$ cat config.mk
export PLATFORM = ihp-sg13g2
export DESIGN_NAME = store_range_sequencer
export DESIGN_NICKNAME = d
export VERILOG_FILES = /design/src/rtl/store_range_sequencer.sv
export SDC_FILE = /design/constraint.sdc
export NUM_CORES = 1
export LEC_CHECK = 0
export BUFFER_PORTS_ARGS = -buffer_cell sg13g2_buf_2
export CAP_MARGIN = 25
export CORE_MARGIN = 24
export CORE_UTILIZATION = 26
export DETAILED_ROUTE_END_ITERATION = 16
export PLACE_DENSITY_LB_ADDON = 0.15
export SYNTH_ARGS = -nofsm -noshare
export SYNTH_HDL_FRONTEND = slang
export SYNTH_SLANG_ARGS = --single-unit
$ cat constraint.sdc
create_clock -name clk_i -period 2.1 [get_ports clk_i]
set_input_delay 0.105 -clock clk_i [delete_from_list [all_inputs] [get_ports clk_i]]
set_output_delay 0.105 -clock clk_i [all_outputs]
set_load 0.01 [all_outputs]
$ cat src/rtl/store_range_sequencer.sv
// store_range_sequencer: coalesces contiguous stores into byte ranges, ages idle ranges,
// commits long ranges over a valid/ready port and answers load-in-range queries.
module store_range_sequencer #(
  parameter int unsigned ADDR_W  = 32,
  parameter int unsigned CNT_W   = 16,
  parameter int unsigned MIN_LEN = 32,
  parameter int unsigned TIMEOUT = 10
) (
  input  logic              clk_i,
  input  logic              rst_i,
  input  logic              flush_i,
  input  logic              st_valid_i,
  output logic              st_ready_o,
  input  logic [ADDR_W-1:0] st_addr_i,
  input  logic [2:0]        st_size_i,
  input  logic              ev_valid_i,
  input  logic              ld_valid_i,
  input  logic [ADDR_W-1:0] ld_addr_i,
  output logic              ld_hit_o,
  output logic              wr_valid_o,
  input  logic              wr_ready_i,
  output logic [ADDR_W-1:0] wr_first_o,
  output logic [ADDR_W-1:0] wr_last_o,
  output logic              active_o,
  output logic [CNT_W-1:0]  commit_cnt_o,
  output logic [CNT_W-1:0]  drop_cnt_o
);
  typedef enum logic {IDLE, TRACK} state_e;
  state_e            state_q, state_d;
  logic [ADDR_W-1:0] start_q, start_d, last_q, last_d, first_q, first_d, wlast_q, wlast_d;
  logic [CNT_W-1:0]  len_q, len_d, commit_q, commit_d, drop_q, drop_d;
  logic [3:0]        date_q, date_d;
  logic              wr_valid_q, wr_valid_d, ld_hit_q, ld_hit_d;
  logic              st_acc, legal, contig, hs, open_r, close_r, track;
  logic [ADDR_W:0]   end_sum;
  logic [CNT_W:0]    len_sum;
  logic [CNT_W-1:0]  len_inc;
  assign track      = state_q == TRACK;
  assign st_ready_o = ~wr_valid_q | wr_ready_i;
  assign st_acc     = st_valid_i & st_ready_o;
  assign hs         = wr_valid_q & wr_ready_i;
  // End address computed one bit wider so a store running past the top of memory is caught.
  assign end_sum    = {1'b0, st_addr_i} + (ADDR_W+1)'(st_size_i) - (ADDR_W+1)'(1);
  assign legal      = (st_size_i == 3'd1 || st_size_i == 3'd2 || st_size_i == 3'd4) & ~end_sum[ADDR_W];
  assign contig     = {1'b0, st_addr_i} == {1'b0, last_q} + (ADDR_W+1)'(1);
  assign len_sum    = {1'b0, len_q} + (CNT_W+1)'(st_size_i);
  assign len_inc    = len_sum[CNT_W] ? '1 : len_sum[CNT_W-1:0];
  always_comb begin
    state_d    = state_q;
    start_d    = start_q;
    last_d     = last_q;
    len_d      = len_q;
    date_d     = date_q;
    wr_valid_d = wr_valid_q & ~wr_ready_i;
    first_d    = first_q;
    wlast_d    = wlast_q;
    commit_d   = hs && !(&commit_q) ? commit_q + CNT_W'(1) : commit_q;
    drop_d     = drop_q;
    open_r     = 1'b0;
    close_r    = 1'b0;
    if (st_acc && legal) begin
      if (track && contig) begin
        last_d = end_sum[ADDR_W-1:0];
        len_d  = len_inc;
        date_d = 4'(TIMEOUT);
      end else begin
        close_r = track;
        open_r  = 1'b1;
      end
    end else if (!st_acc && ev_valid_i && track) begin
      if (date_q != 4'd0) date_d = date_q - 4'd1;
      else if (st_ready_o) begin
        close_r = 1'b1;
        state_d = IDLE;
      end
    end
    if (open_r) begin
      state_d = TRACK;
      start_d = st_addr_i;
      last_d  = end_sum[ADDR_W-1:0];
      len_d   = CNT_W'(st_size_i);
      date_d  = 4'(TIMEOUT);
    end
    if (close_r && len_q > CNT_W'(MIN_LEN)) begin
      wr_valid_d = 1'b1;
      first_d    = start_q;
      wlast_d    = last_q;
    end else if (close_r && !(&drop_q)) drop_d = drop_q + CNT_W'(1);
    if (flush_i) begin
      state_d    = IDLE;
      wr_valid_d = 1'b0;
      len_d      = '0;
      date_d     = 4'd0;
      commit_d   = commit_q;
      drop_d     = drop_q;
    end
    ld_hit_d = ld_valid_i & ~flush_i &
               ((track & start_q <= ld_addr_i & ld_addr_i <= last_q) |
                (wr_valid_q & first_q <= ld_addr_i & ld_addr_i <= wlast_q));
  end
  always_ff @(posedge clk_i) begin
    if (rst_i) begin
      state_q    <= IDLE;
      start_q    <= '0;
      last_q     <= '0;
      len_q      <= '0;
      date_q     <= 4'd0;
      wr_valid_q <= 1'b0;
      first_q    <= '0;
      wlast_q    <= '0;
      ld_hit_q   <= 1'b0;
      commit_q   <= '0;
      drop_q     <= '0;
    end else begin
      state_q    <= state_d;
      start_q    <= start_d;
      last_q     <= last_d;
      len_q      <= len_d;
      date_q     <= date_d;
      wr_valid_q <= wr_valid_d;
      first_q    <= first_d;
      wlast_q    <= wlast_d;
      ld_hit_q   <= ld_hit_d;
      commit_q   <= commit_d;
      drop_q     <= drop_d;
    end
  end
  assign ld_hit_o     = ld_hit_q;
  assign wr_valid_o   = wr_valid_q;
  assign wr_first_o   = first_q;
  assign wr_last_o    = wlast_q;
  assign active_o     = track;
  assign commit_cnt_o = commit_q;
  assign drop_cnt_o   = drop_q;
endmodule

# Word-level counts from Yosys, hierarchy flattened
# Cells that the tools add are included.
[classes] addsub=7 magnitude_cmp=5 n_eq_ne=8 n_mux=25 bitwise=17 n_reduce_logical=32
[op_table] op="32-bit less-or-equal comparator" count=4
[op_table] op="32-bit two-way mux" count=3
[op_table] op="32-bit by 1-bit adder with 33-bit output, second input constant" count=1
[op_table] op="32-bit by 3-bit adder with 33-bit output" count=1
[op_table] op="32-bit by 33-bit equality test with 1-bit output" count=1
[op_table] op="33-bit by 1-bit subtractor with 33-bit output, second input constant" count=1
[op_table] op="16-bit by 1-bit adder with 16-bit output, second input constant" count=2
[op_table] op="16-bit AND reduction" count=2
[op_table] op="4-bit two-way mux" count=5
[op_table] op="16-bit by 3-bit adder with 17-bit output" count=1
[op_table] op="16-bit by 6-bit > comparator with 1-bit output, second input constant" count=1
[op_table] op="16-bit two-way mux" count=1
[op_table] op="1-bit two-way mux" count=13
[op_table] op="2-bit nonzero test" count=6
[op_table] op="1-bit bitwise AND" count=10
[op_table] op="3-bit two-way mux" count=3
[op_table] op="3-bit AND reduction" count=3
[op_table] op="1-bit logical AND" count=7
[op_table] op="2-bit AND reduction" count=3
[op_table] op="3-bit nonzero test" count=2
[op_table] op="1-bit inverter" count=5
[op_table] op="2-bit != test, second input constant" count=2
[op_table] op="4-bit AND reduction" count=1
[op_table] op="4-bit nonzero test" count=1
[op_table] op="other kinds (11)" count=15
[word_totals] regBits=183 input_bits=74 elab_cells=107

# Logic depth before layout (Yosys ltp)
# Gate-level depths: netlist of the first run.
[depth] ltp_word=11 ltp_mapped=16

# Worst setup path after synthesis of the first run
# OpenSTA, ideal clock, no wires.
[synth_timing] path_kind="flip-flop to flip-flop" start="register last_q[3]" end="register first_q[0] (netlist: wr_first_o[0])" setup_time_ns=0.118 arrival_time_ns=1.871 slack_ns=0.111 stages_incl_launch_ff=16 n_path_buf=6 period_less_slack_ns=1.989 path_cell_list="dfrbpq_1 > buf_4 > nand4_1 > buf_2 > nor4_2 > buf_4 > nand3_1 > mux2_1 > a221oi_1 > and4_1 > buf_4 > nand2_2 > a21o_1 > buf_8 > buf_8 > mux2_1"
[synth_between] elab_chain_len=6
[synth_rtl] item="from (decl)" line_no="30" rtl="logic [ADDR_W-1:0] start_q, start_d, last_q, last_d, first_q, first_d, wlast_q, wlast_d;"
[synth_rtl] item="from (signal assigned)" line_no="117" rtl="last_q <= last_d;"
[synth_rtl] item="32-bit by 1-bit adder with 33-bit output" line_no="45" rtl="assign contig = {1'b0, st_addr_i} == {1'b0, last_q} + (ADDR_W+1)'(1);"
[synth_rtl] item="32-bit by 33-bit equality test with 1-bit output" line_no="45"
[synth_rtl] item="1-bit logical AND" line_no="62" rtl="if (track && contig) begin"
[synth_rtl] item="1-bit two-way mux" line_no="62"
[synth_rtl] item="1-bit two-way mux" line_no="61" rtl="if (st_acc && legal) begin"
[synth_rtl] item="1-bit logical AND" line_no="84" rtl="if (close_r && len_q > CNT_W'(MIN_LEN)) begin"
[synth_rtl] item="to (signal assigned)" line_no="121" rtl="first_q <= first_d;"
[synth_rtl] item="to (decl)" line_no="30"
# No other way between the ends.
# A chain may end at the register's enable or synchronous reset.

# Worst setup path in the final report of the first run
[layout_timing] start="register last_q[0]" end="register wlast_q[0] (netlist: wr_last_o[0])"
[layout_between] elab_chain_len=6
[layout_rtl] item="32-bit by 1-bit adder with 33-bit output" line_no="45"
[layout_rtl] item="32-bit by 33-bit equality test with 1-bit output" line_no="45"
[layout_rtl] item="1-bit logical AND" line_no="62"
[layout_rtl] item="1-bit two-way mux" line_no="62"
[layout_rtl] item="1-bit two-way mux" line_no="61"
[layout_rtl] item="1-bit logical AND" line_no="84"
[layout_rtl] item="to (signal assigned)" line_no="122" rtl="wlast_q <= wlast_d;"
[layout_rtl] item="to (decl)" line_no="30"
# Several ways; a longest one is shown, not always the timed one.

==> results of run 1 <==
[layer usage]
metal | wire length, um | part of all wire | global-route usage
Metal2 | 39710 | 0.52 | 0.1714
Metal5 | 52 | 0.00067 | 0
Metal4 | 1461 | 0.019 | 0.0003665
Metal3 | 35870 | 0.47 | 0.1235
[state kept, by name, summed over array words and instances, names as in the netlist]
register,cells
active_o,1
commit_cnt_o,16
date_q,4
drop_cnt_o,16
last_q,32
ld_hit_o,1
len_q,16
start_q,32
wr_first_o,32
wr_last_o,32
wr_valid_o,1
[metrics by stage]
step | cells | hold slack (ps) | worst slack, ps | TNS [ps]
2_1_floorplan | 2209 | 214.3 | 110.8 | 0
3_3_place_gp | 2428 | 291.1 | -254.6 | -26400
3_5_place_dp | 2428 | 295.5 | -272.8 | -29300
4_1_cts | 2506 | 8.064 | -107.7 | -8082
5_1_grt | 2510 | 15.24 | -250.4 | -25170
6_report | 2510 | 43.90 | -119.7 | -9235
[placed cells by master (no fill, tap or decap), types with 61 or more instances in the layout]
master	n
tiehi	183
buf_2	213
nand3_1	112
nor2b_1	209
xnor2_1	68
nand2_1	137
o21ai_1	140
dfrbpq_1	181
nor2_1	147
buf_1	216
mux2_1	88
nand2b_1	88
xor2_1	61
inv_1	87
a21oi_1	123
nand4_1	61
[worst paths after layout]
path                       end  slack [ps]  cells after the start         start
setup / recovery  wr_last_o[0]        -120                     15     last_q[0]
hold / removal      start_q[5]          40                      3  st_addr_i[5]
setup reg to reg  wr_last_o[0]        -120                     15     last_q[0]
hold reg to reg      date_q[3]         310                      2     date_q[3]
[layout make-up]
| class | instances | area [sq um] |
|---|---|---|
| Clock buffer | 49 | 2223 |
| Clock inverter | 9 | 48.99 |
| Fill cell | 7024 | 69180 |
| Inverter | 78 | 424.6 |
| Multi-Input combinational cell | 1522 | 15680 |
| Sequential cell | 183 | 8969 |
| Tie cell | 183 | 1328 |
| Timing Repair Buffer | 486 | 4873 |
[report_power, final]
group	total, uW	internal [uW]	switching (uW)
sequential	4870	4830	46.6
clock	4790	3390	1390
combinational	999	387	612
total	10700	8610	2050
[cells by family after synthesis]
kind of cell / synth area share
xor+xnor: 0.06876
buf+inv: 0.09900
flops: 0.3292
simple gates: 0.3277
compound gates: 0.1164
other cells: 0.0002665
mux: 0.05863
[timing repair]
item,4_1_cts,5_1_grt
endpoints found under the setup margin,132,133
gates resized for setup,32,42
pin swaps,27,30
hold endpoints to repair,6,0
setup buffers,14,6
hold buffers,6,0
[worst max-delay path, stage by stage (launching register included)]
cell,delay (ps)
dfrbpq_1,180
nand4_1,180
buf_8,130
buf_8,70
nor3_2,60
buf_2,100
nand4_1,130
xnor2_1,190
and3_2,210
and4_2,210
nand2_2,60
a21o_1,140
buf_8,120
buf_8,90
buf_8,90
mux2_1,130
==> impl_results.md, run 1 <==
* Mapped Area at 0.02723 sq mm
* Final hold violation count at 0
* CP Launch Type: flop
* Antenna diodes at 0
* Drt pass-1 iters at 5
* Hold crit path type: in2reg
* Synth top cells by count: nor2b_1 (209), dfrbpq_1 (183), buf_1 (168), nor2_1 (147), o21ai_1 (140)
* Synth Instances at 2027
* Final Total Pwr at between 10000 and 15000 uW
* Post-synthesis sequential area ratio at 0.3292
* H-tree depth at 5
* Gpl congestion at 0.5117
* Global-route wire length before repair at 113.9 mm
* CP endpoint kind: flop
* Synth area leaders: dfrbpq_1 (33%), nor2b_1 (7.0%), mux2_1 (5.9%), o21ai_1 (4.7%), buf_1 (4.5%)
* DRT antenna net count at 0
* Initial antenna violation count at 0
* Yosys cell types at 36
* Final instance area at 0.03354 sq mm
* Fmax at 450.5 MHz
* Worst-margin pin slew at 330.9 ps
* Setup ws final at -119.7 ps
* Die extent in x at around 370 um
* Max-slew violations at 0
* Crit Path Class: reg2reg
* Initial Util at 0.2651
* DRT Wirelength at 77.10 mm
* Max-fanout violation count at 1
* RSZ-0062 raised after global routing: yes
* Slew HR at 0.8680
* Layout cell share with drive strength beyond 1 at 0.1367
* Most frequent cell after synthesis: nor2b_1
* Clock Latency Late Sink at 320 ps
* Clk slew on worst S/H paths at 20 ps
* Yosys reg bits at 183
* # port buffers at 173
* Largest net degree at the start of global routing at 17
* Longest Clk Path Bufs at 3
* Wire length per cell at 30.72 um
* Post-DP Area at 0.03038 sq mm
* Critical path required time at 2290 ps
* Root buffer cell: buf_16
* GR Overflow Total at 0
* Failing checks: max-fanout violations, negative setup slack
* Drt via density at 5.871
* P per Cell Area at approximately 320 mW/mm^2
* DRC at 0
* Via count at roughly 15k
* CTS tree: done
* Die footprint at 0.1381 sq mm
* Peak supply drop at between 8 and 9 mV
* Status: finished with violations
* Crit Path Max Fanout at 8
* Yosys top cell by area: dfrbpq_1
* Avg Cell Area, Syn at 13.44 sq um
* Row count at 84
* Post-DP HPWL at about 64 mm
* # clock sinks at ~180
* TAP cells at 0
* WP data arrival at roughly 2400 ps
* GRT Total Usage at 0.07272
* Vias in the first global route at 15.41k
* Period minus WS final at between 2000 and 2500 ps
* Setup violators final at 129
* Top Ports at 174
* Area grow syn2layout at 23.17%
* Final worst path period share at 1.057
* Synth warn at 1
* Post-synth top area share at 0.3292
* P_leak at 4.457 uW
* Synth Flop Type: dfrbpq_1
* 1st-iter DRT viols at around 710
* Core area at 0.1027 sq mm
* TritonCTS Buffers at 49
* MaxCap Viol Count at 0
* Final-stage net count at 2577
* Die Ht at 371.6 um
* Post-layout util at 0.3266
* Skew final at 20.64 ps
Note: power is estimated with default switching activity, not from simulation.
==> inputs of run 2 (changes only) <==
- SLEW_MARGIN: default -> 20
- clock period: 2.1 -> 1.9 ns (I/O delays scaled with it)
==> run 2 against run 1 <==
  * Sequential share of layout area fell by 0.82 points
  * Worst setup slack got worse by 140 ps
  * Clock power rose by 11%
  * The flow still finishes with violations (max-fanout violations, negative setup slack)
  * Largest power group unchanged
  * Critical path type unchanged
==> impl_results.md, run 2 (synthesized netlist as in run 1, its figures left out) <==
* Hold crit path type: in2reg
* Final Total Pwr at 11870 uW (+11%)
* DRT Wirelength at 78.93 mm (+2.4%)
* Most frequent cells in the layout: buf_1 (278), buf_2 (219), nor2b_1 (209)
* Drt via density at 5.769 (-1.7%)
* Final worst path period share at 1.134 (+0.07728)
* Register Area at 0.008969 sq mm (unchanged)
* Post-layout util at 0.3368 (+0.01028)
* Drt pass-1 iters at 5 (unchanged)
* CP Launch Type: flop
* Routed Metal2 length at 40.53 mm (+2.1%)
* Sw Pwr at 2295 uW (+12%)
* Max-slew violations at 0 (unchanged)
* GRT Total Usage at 0.07380 (+0.001082)
* Footprint of the multi-input gates at 0.01575 sq mm (+0.43%)
* Status: finished with violations
* MaxCap Viol Count at 0 (unchanged)
* Hold Worst Slack at 26.57 ps (-17.33 ps)
* GR Overflow Total at 0 (unchanged)
* Largest net degree at the start of global routing at 17 (unchanged)
* DRC at 0 (unchanged)
* Post-DP HPWL at 65.66 mm (+2.3%)
* Setup TNS Final at -27420 ps (-18190 ps)
* 1st-iter DRT viols at 743 (+4.8%)
* Vias in the first global route at 15.54k (+0.86%)
* Layout cell share with drive strength beyond 1 at 0.1446 (+0.007962)
* Register share of total power at 0.453 (-0.004)
* Internal cell power at 9572 uW (+11%)
* Fmax at 464.0 MHz (+3.0%)
* Critical path required time at 2100 ps (-190 ps)
* Max-fanout violation count at 1 (unchanged)
* # port buffers at 173 (unchanged)
* H-tree depth at 5 (unchanged)
* Final-stage net count at 2667 (+3.5%)
* Die footprint at 0.1381 sq mm (unchanged)
* Global-route wire length before repair at 115.6 mm (+1.5%)
* Area grow syn2layout at 27.05%
* Setup ws final at -255.1 ps (-135.4 ps)
* RSZ-0062 raised after global routing: yes
* Crit Path Max Fanout at 5 (-3)
* Initial antenna violation count at 0 (unchanged)
* Crit Path Class: reg2reg
* Slowest CP cell: and4_2
* Clk slew on worst S/H paths at 20 ps (about the same)
* Antenna diodes at 0 (unchanged)
* Peak supply drop at 14.40 mV (+73%)
* Via count at 15.00k (+1.8%)
* Root buffer cell: buf_16
* Failing checks: max-fanout violations, negative setup slack
* Logic pwr share at 0.100 (+0.006)
* Top Layer Used: Metal4
* Row count at 84 (unchanged)
* Die Ht at 371.6 um (unchanged)
* Top Ports at 174 (unchanged)
* WP data arrival at 2350 ps (-60 ps)
* Routed wl Metal4 at 1.667 mm (+14%)
* Sw Share at 0.1933 (+0.001147)
* Gpl congestion at 0.5027 (-1.8%)
* P per Cell Area at 343.1 mW/mm^2 (+7.9%)
* Cells along the critical path: nand4_1, buf_8, buf_1, nor3_2, buf_2, buf_1, nand4_1, xnor2_1, and3_1, and4_2, nand2_2, a21o_1, buf_8, buf_4, buf_4, mux2_1
* Skew final at 41.55 ps (+20.91 ps)
* CTS tree: done
* Slew HR at 0.8859 (+0.01781)
* FILL cells at 6945 (-1.1%)
* Clock power share at 0.446 (-0.003)
* TAP cells at 0 (unchanged)
* Core area at 0.1027 sq mm (unchanged)
* Clock Latency Late Sink at 330 ps (about the same)
* Die extent in x at 371.6 um (unchanged)
* Period minus WS final at 2155 ps (-64.57 ps)
* Commonest non-fill, non-tap cell in the layout: buf_1
* Critical path's largest stage delay at 220 ps (about the same)
* DRT antenna net count at 0 (unchanged)
* Worst-margin pin slew at 286.2 ps (-44.65 ps)
* CP endpoint kind: flop
* Setup violators final at 132 (+2.3%)
* Final hold violation count at 0 (unchanged)
* Initial Util at 0.2651 (unchanged)
* Length of routed Metal3 wiring at 36.73 mm (+2.4%)
* # clock sinks at 183 (unchanged)
* P_leak at 4.408 uW (-1.1%)
* Wire length per cell at 30.36 um (-1.2%)
* TritonCTS Buffers at 49 (unchanged)
* Longest Clk Path Bufs at 3 (unchanged)
run 2: cell types whose count changed in the layout (fill, tap and decap cells not counted), sizes merged:
cell         previous run  this run
buf                   529       615
dlygate4sd3             6        10
run 2: stage by stage:
step | cell area [sq um] | setup WS, ps | std cells
finish | 34600 | -255.1 | 2600
global route | 34600 | -430.2 | 2600
CTS | 34250 | -265.6 | 2583
detailed placement | 31210 | -496.9 | 2512
global placement | 31210 | -467.6 | 2512
floorplan | 28640 | -43.97 | 2209
run 2: repair_timing:
| item | 4_1_cts | 5_1_grt |
|---|---|---|
| setup endpoints to repair | 133 | 136 |
| hold buffers | 6 | 4 |
| setup buffers | 8 | 17 |
| gates cloned | 0 | 0 |
| hold endpoints to repair | 6 | 4 |
| pin swaps | 44 | 22 |
| gates resized for setup | 64 | 30 |
run 2: final cells by class:
type / count / area share
Multi-Input combinational cell: 1522 / 0.4551
Inverter: 78 / 0.01243
Clock inverter: 9 / 0.001416
Timing Repair Buffer: 576 / 0.1693
Clock buffer: 49 / 0.06424
Sequential cell: 183 / 0.2592
Tie cell: 183 / 0.03838
run 2: path summary, 6_finish.rpt:
| path | slack [ps] | cells after the start | to | startpoint |
|---|---|---|---|---|
| setup / recovery | -260 | 16 | wr_last_o[27] | last_q[2] |
| hold / removal | 30 | 3 | start_q[18] | st_addr_i[18] |
| setup reg to reg | -260 | 16 | wr_last_o[27] | last_q[2] |
| hold reg to reg | 300 | 2 | date_q[0] | date_q[0] |
run 2: worst max-delay path: cells and delay by family (launching register included):
family / cells / cell delay [ps]
and+or+nand+nor: 6 / 800
AOI/OAI and AO/OA: 1 / 140
xor gates and xnor gates: 1 / 110
muxes: 1 / 130
buffers and inverters: 7 / 660
DFF: 1 / 180
run 2: power by group through the flow:
stage,registers (uW),clock network [uW],logic [uW]
2_1_floorplan,5390,0,803
3_3_place_gp,5420,0,1160
3_5_place_dp,5420,0,1170
4_1_cts,5380,5390,1190
5_1_grt,5390,5590,1330
6_report,5380,5300,1190
run 2: layer usage:
layer / vias to the layer above / GRT usage
Metal4: 0 / 0.0009163
Metal1: 7943 / -
Metal2: 6809 / 0.1717
Metal5: - / 0
Metal3: 247 / 0.1266
==> inputs of run 3 (changes only) <==
- ABC_CLOCK_PERIOD_IN_PS: default -> 2800
- clock period: 1.9 -> 2.8 ns (I/O delays scaled with it)
==> run 3 against run 2 <==
  * The run ends with max-fanout violations unresolved
  * Worst setup slack gained 580 ps
  * Sequential power shrank 32%
  * Design area shrank 9.2%
  * Count of clock-buffer cells in the layout is the same
  * Register-to-register slack gained 580 ps
  * Clock skew shrank 31 ps
  * Clock power shrank 32%
  * Hold slack gained 38 ps
  * Sequential cell count is the same
  * Utilization shrank 3.1 points
  * Critical path type unchanged
  * Critical endpoint is now len_q[3]
  * Largest cell class unchanged
  * Largest power group unchanged
  * Highest routed layer is now Metal5
==> impl_results.md, run 3 (synthesized netlist as in run 1, its figures left out) <==
* Cells on worst reg2reg path at 13 (-3)
* GRT Total Usage at 0.07126 (-0.002537)
* H-tree depth at 5 (unchanged)
* DRT Wirelength at 75.91 mm (-3.8%)
* Final instance area at 0.03143 sq mm (-9.2%)
* Reg-to-reg endpoint: len_q[3]
* Period minus WS final at 2473 ps (+317.7 ps)
* Post-DP Area at 0.02914 sq mm (-6.6%)
* Post-layout util at 0.3060 (-0.03086)
* Skew final at 10.53 ps (-31.03 ps)
* Drt via density at 6.084 (+5.5%)
* RSZ-0062 raised after global routing: no
* Crit Path Max Fanout at 7 (+2)
* Final hold violation count at 0 (unchanged)
* # clock sinks at 183 (unchanged)
* Post-DP HPWL at 62.76 mm (-4.4%)
* Top Ports at 174 (unchanged)
* Initial Util at 0.2651 (unchanged)
* Antenna diodes at 0 (unchanged)
* Setup TNS Final at 0 ps (+27420 ps)
* Core area at 0.1027 sq mm (unchanged)
* Peak supply drop at 12.51 mV (-13%)
* Hold crit path type: in2reg
* DRC at 0 (unchanged)
* Wire length per cell at 32.01 um (+5.5%)
* 1st-iter DRT viols at 851 (+15%)
* Worst-margin pin slew at 547.8 ps (+261.6 ps)
* MaxCap Viol Count at 0 (unchanged)
* Commonest non-fill, non-tap cell in the layout: nor2b_1
* Slew HR at 0.7815 (-0.1043)
* Vias in the first global route at 14.90k (-4.2%)
* Final worst path period share at 0.8831 (-0.2511)
* Crit Path Class: reg2reg
* Register-to-register path setup slack at 330 ps (+580 ps)
* # port buffers at 173 (unchanged)
* Delay-heaviest family, CP: simple AND/OR/NAND/NOR gates
* Critical Path Most Common Cell: buf_1
* CTS tree: done
* Fmax at 404.4 MHz (-13%)
* Layout cell share with drive strength beyond 1 at 0.1016 (-0.04297)
* Most frequent cells in the layout: nor2b_1 (209), dfrbpq_1 (183), tiehi (183)
* WP data arrival at 2670 ps (+320 ps)
* Area grow syn2layout at 15.41%
* Max-fanout violation count at 1 (unchanged)
* Via count at 14.43k (-3.8%)
* Final-stage net count at 2438 (-8.6%)
* Global-route wire length before repair at 110.9 mm (-4.1%)
* Slowest CP cell: dfrbpq_1
* Die extent in x at 371.6 um (unchanged)
* Failing checks: max-fanout violations
* Setup violators final at 0 (-100%)
* Cells along the critical path: nand4_1, buf_1, nor4_2, buf_1, nand2_2, nand2b_1, a221oi_1, and4_1, and2_1, buf_1, buf_1, nand4_1, and4_1
* P per Cell Area at 254.2 mW/mm^2 (-26%)
* Gpl congestion at 0.5086 (+1.2%)
* CP Launch Type: flop
* Root buffer cell: buf_16
* Longest Clk Path Bufs at 3 (unchanged)
* Cells resized by post-CTS repair at 0 (-100%)
* CP endpoint kind: flop
* Status: finished with violations
* Clock Latency Late Sink at 310 ps (-20 ps)
* CP Launch Point: last_q[3]
* Critical path required time at 2990 ps (+890 ps)
* DRT antenna net count at 0 (unchanged)
* GR Overflow Total at 0 (unchanged)
* FILL cells at 7099 (+2.2%)
* Drt pass-1 iters at 5 (unchanged)
* R2r startpoint: last_q[3]
* Die Ht at 371.6 um (unchanged)
* Initial antenna violation count at 0 (unchanged)
* Row count at 84 (unchanged)
* Clk slew on worst S/H paths at 20 ps (about the same)
* TritonCTS Buffers at 49 (unchanged)
* WP depth at 13 (-3)
* Max-slew violations at 0 (unchanged)
* Critical path buffers and inverters at 4 (-3)
* Largest net degree at the start of global routing at 17 (unchanged)
* Die footprint at 0.1381 sq mm (unchanged)
* P_leak at 4.554 uW (+3.3%)
* Post-CTS Setup Inserts at 0 (-8)
* Critical Path End: len_q[3]
* Critical path's largest stage delay at 240 ps (+20 ps)
* TAP cells at 0 (unchanged)
==> run 3: cell types whose count changed in the layout (fill, tap and decap cells not counted), sizes merged <==
| cell | before | now |
|---|---|---|
| buf | 615 | 395 |
| dlygate4sd3 | 10 | 1 |
==> run 3: layer usage <==
metal	GRT usage	part of all wire	wire [um]	up-vias
Metal1	-	-	-	7485
Metal2	0.1668	0.51	38600	6678
Metal3	0.1214	0.47	35520	258
Metal4	0.0009468	0.023	1742	4
Metal5	0	0.00066	50	-
==> run 3: worst min path at each step <==
stage,start,to,slack [ps],depth (start not counted)
after floorplan,st_addr_i[27],start_q[27],250,2
after global placement,last_q[28],last_q[28],290,2
after detailed placement,drop_cnt_o[15],drop_cnt_o[15],290,2
after CTS,st_addr_i[31],start_q[31],2,3
after global routing,st_addr_i[28],start_q[28],3,3
final,st_addr_i[28],start_q[28],60,3
==> run 3: metrics by stage <==
| stage | std cells | hold WS (ps) | setup slack [ps] | total power [uW] |
|---|---|---|---|---|
| floorplan | 2209 | 249.3 | 810.8 | 4200 |
| global placement | 2312 | 287.4 | 355.5 | 4383 |
| detailed placement | 2312 | 289.0 | 342.6 | 4388 |
| CTS | 2371 | 1.922 | 321.5 | 8042 |
| global route | 2371 | 2.654 | 116.6 | 8253 |
| finish | 2371 | 64.76 | 327.2 | 7990 |
==> run 3: layout make-up <==
cell class / instances / area [sq um] / share of cell area
multi-input combinational: 1522 / 15570 / 0.4952
sequential: 183 / 8965 / 0.2852
timing repair buffer: 347 / 2876 / 0.09150
clock buffer: 49 / 2223 / 0.07072
tie: 183 / 1328 / 0.04226
inverter: 78 / 424.6 / 0.01351
clock inverter: 9 / 48.99 / 0.001559
==> run 3: where the power goes <==
part	switching [uW]	total [uW]	internal [uW]
clock	1080	3630	2550
sequential	41.7	3660	3620
combinational	440	700	260
==> run 3: tightest hold or removal path, cell delays in order <==
cell and delay (ps):
buf_2 90, nand3_1 50, a21oi_1 50
==> run 3: timing repair <==
item	4_1_cts	5_1_grt
endpoints found under the setup margin	0	0
hold buffers	1	0
endpoints found under the hold margin	1	0
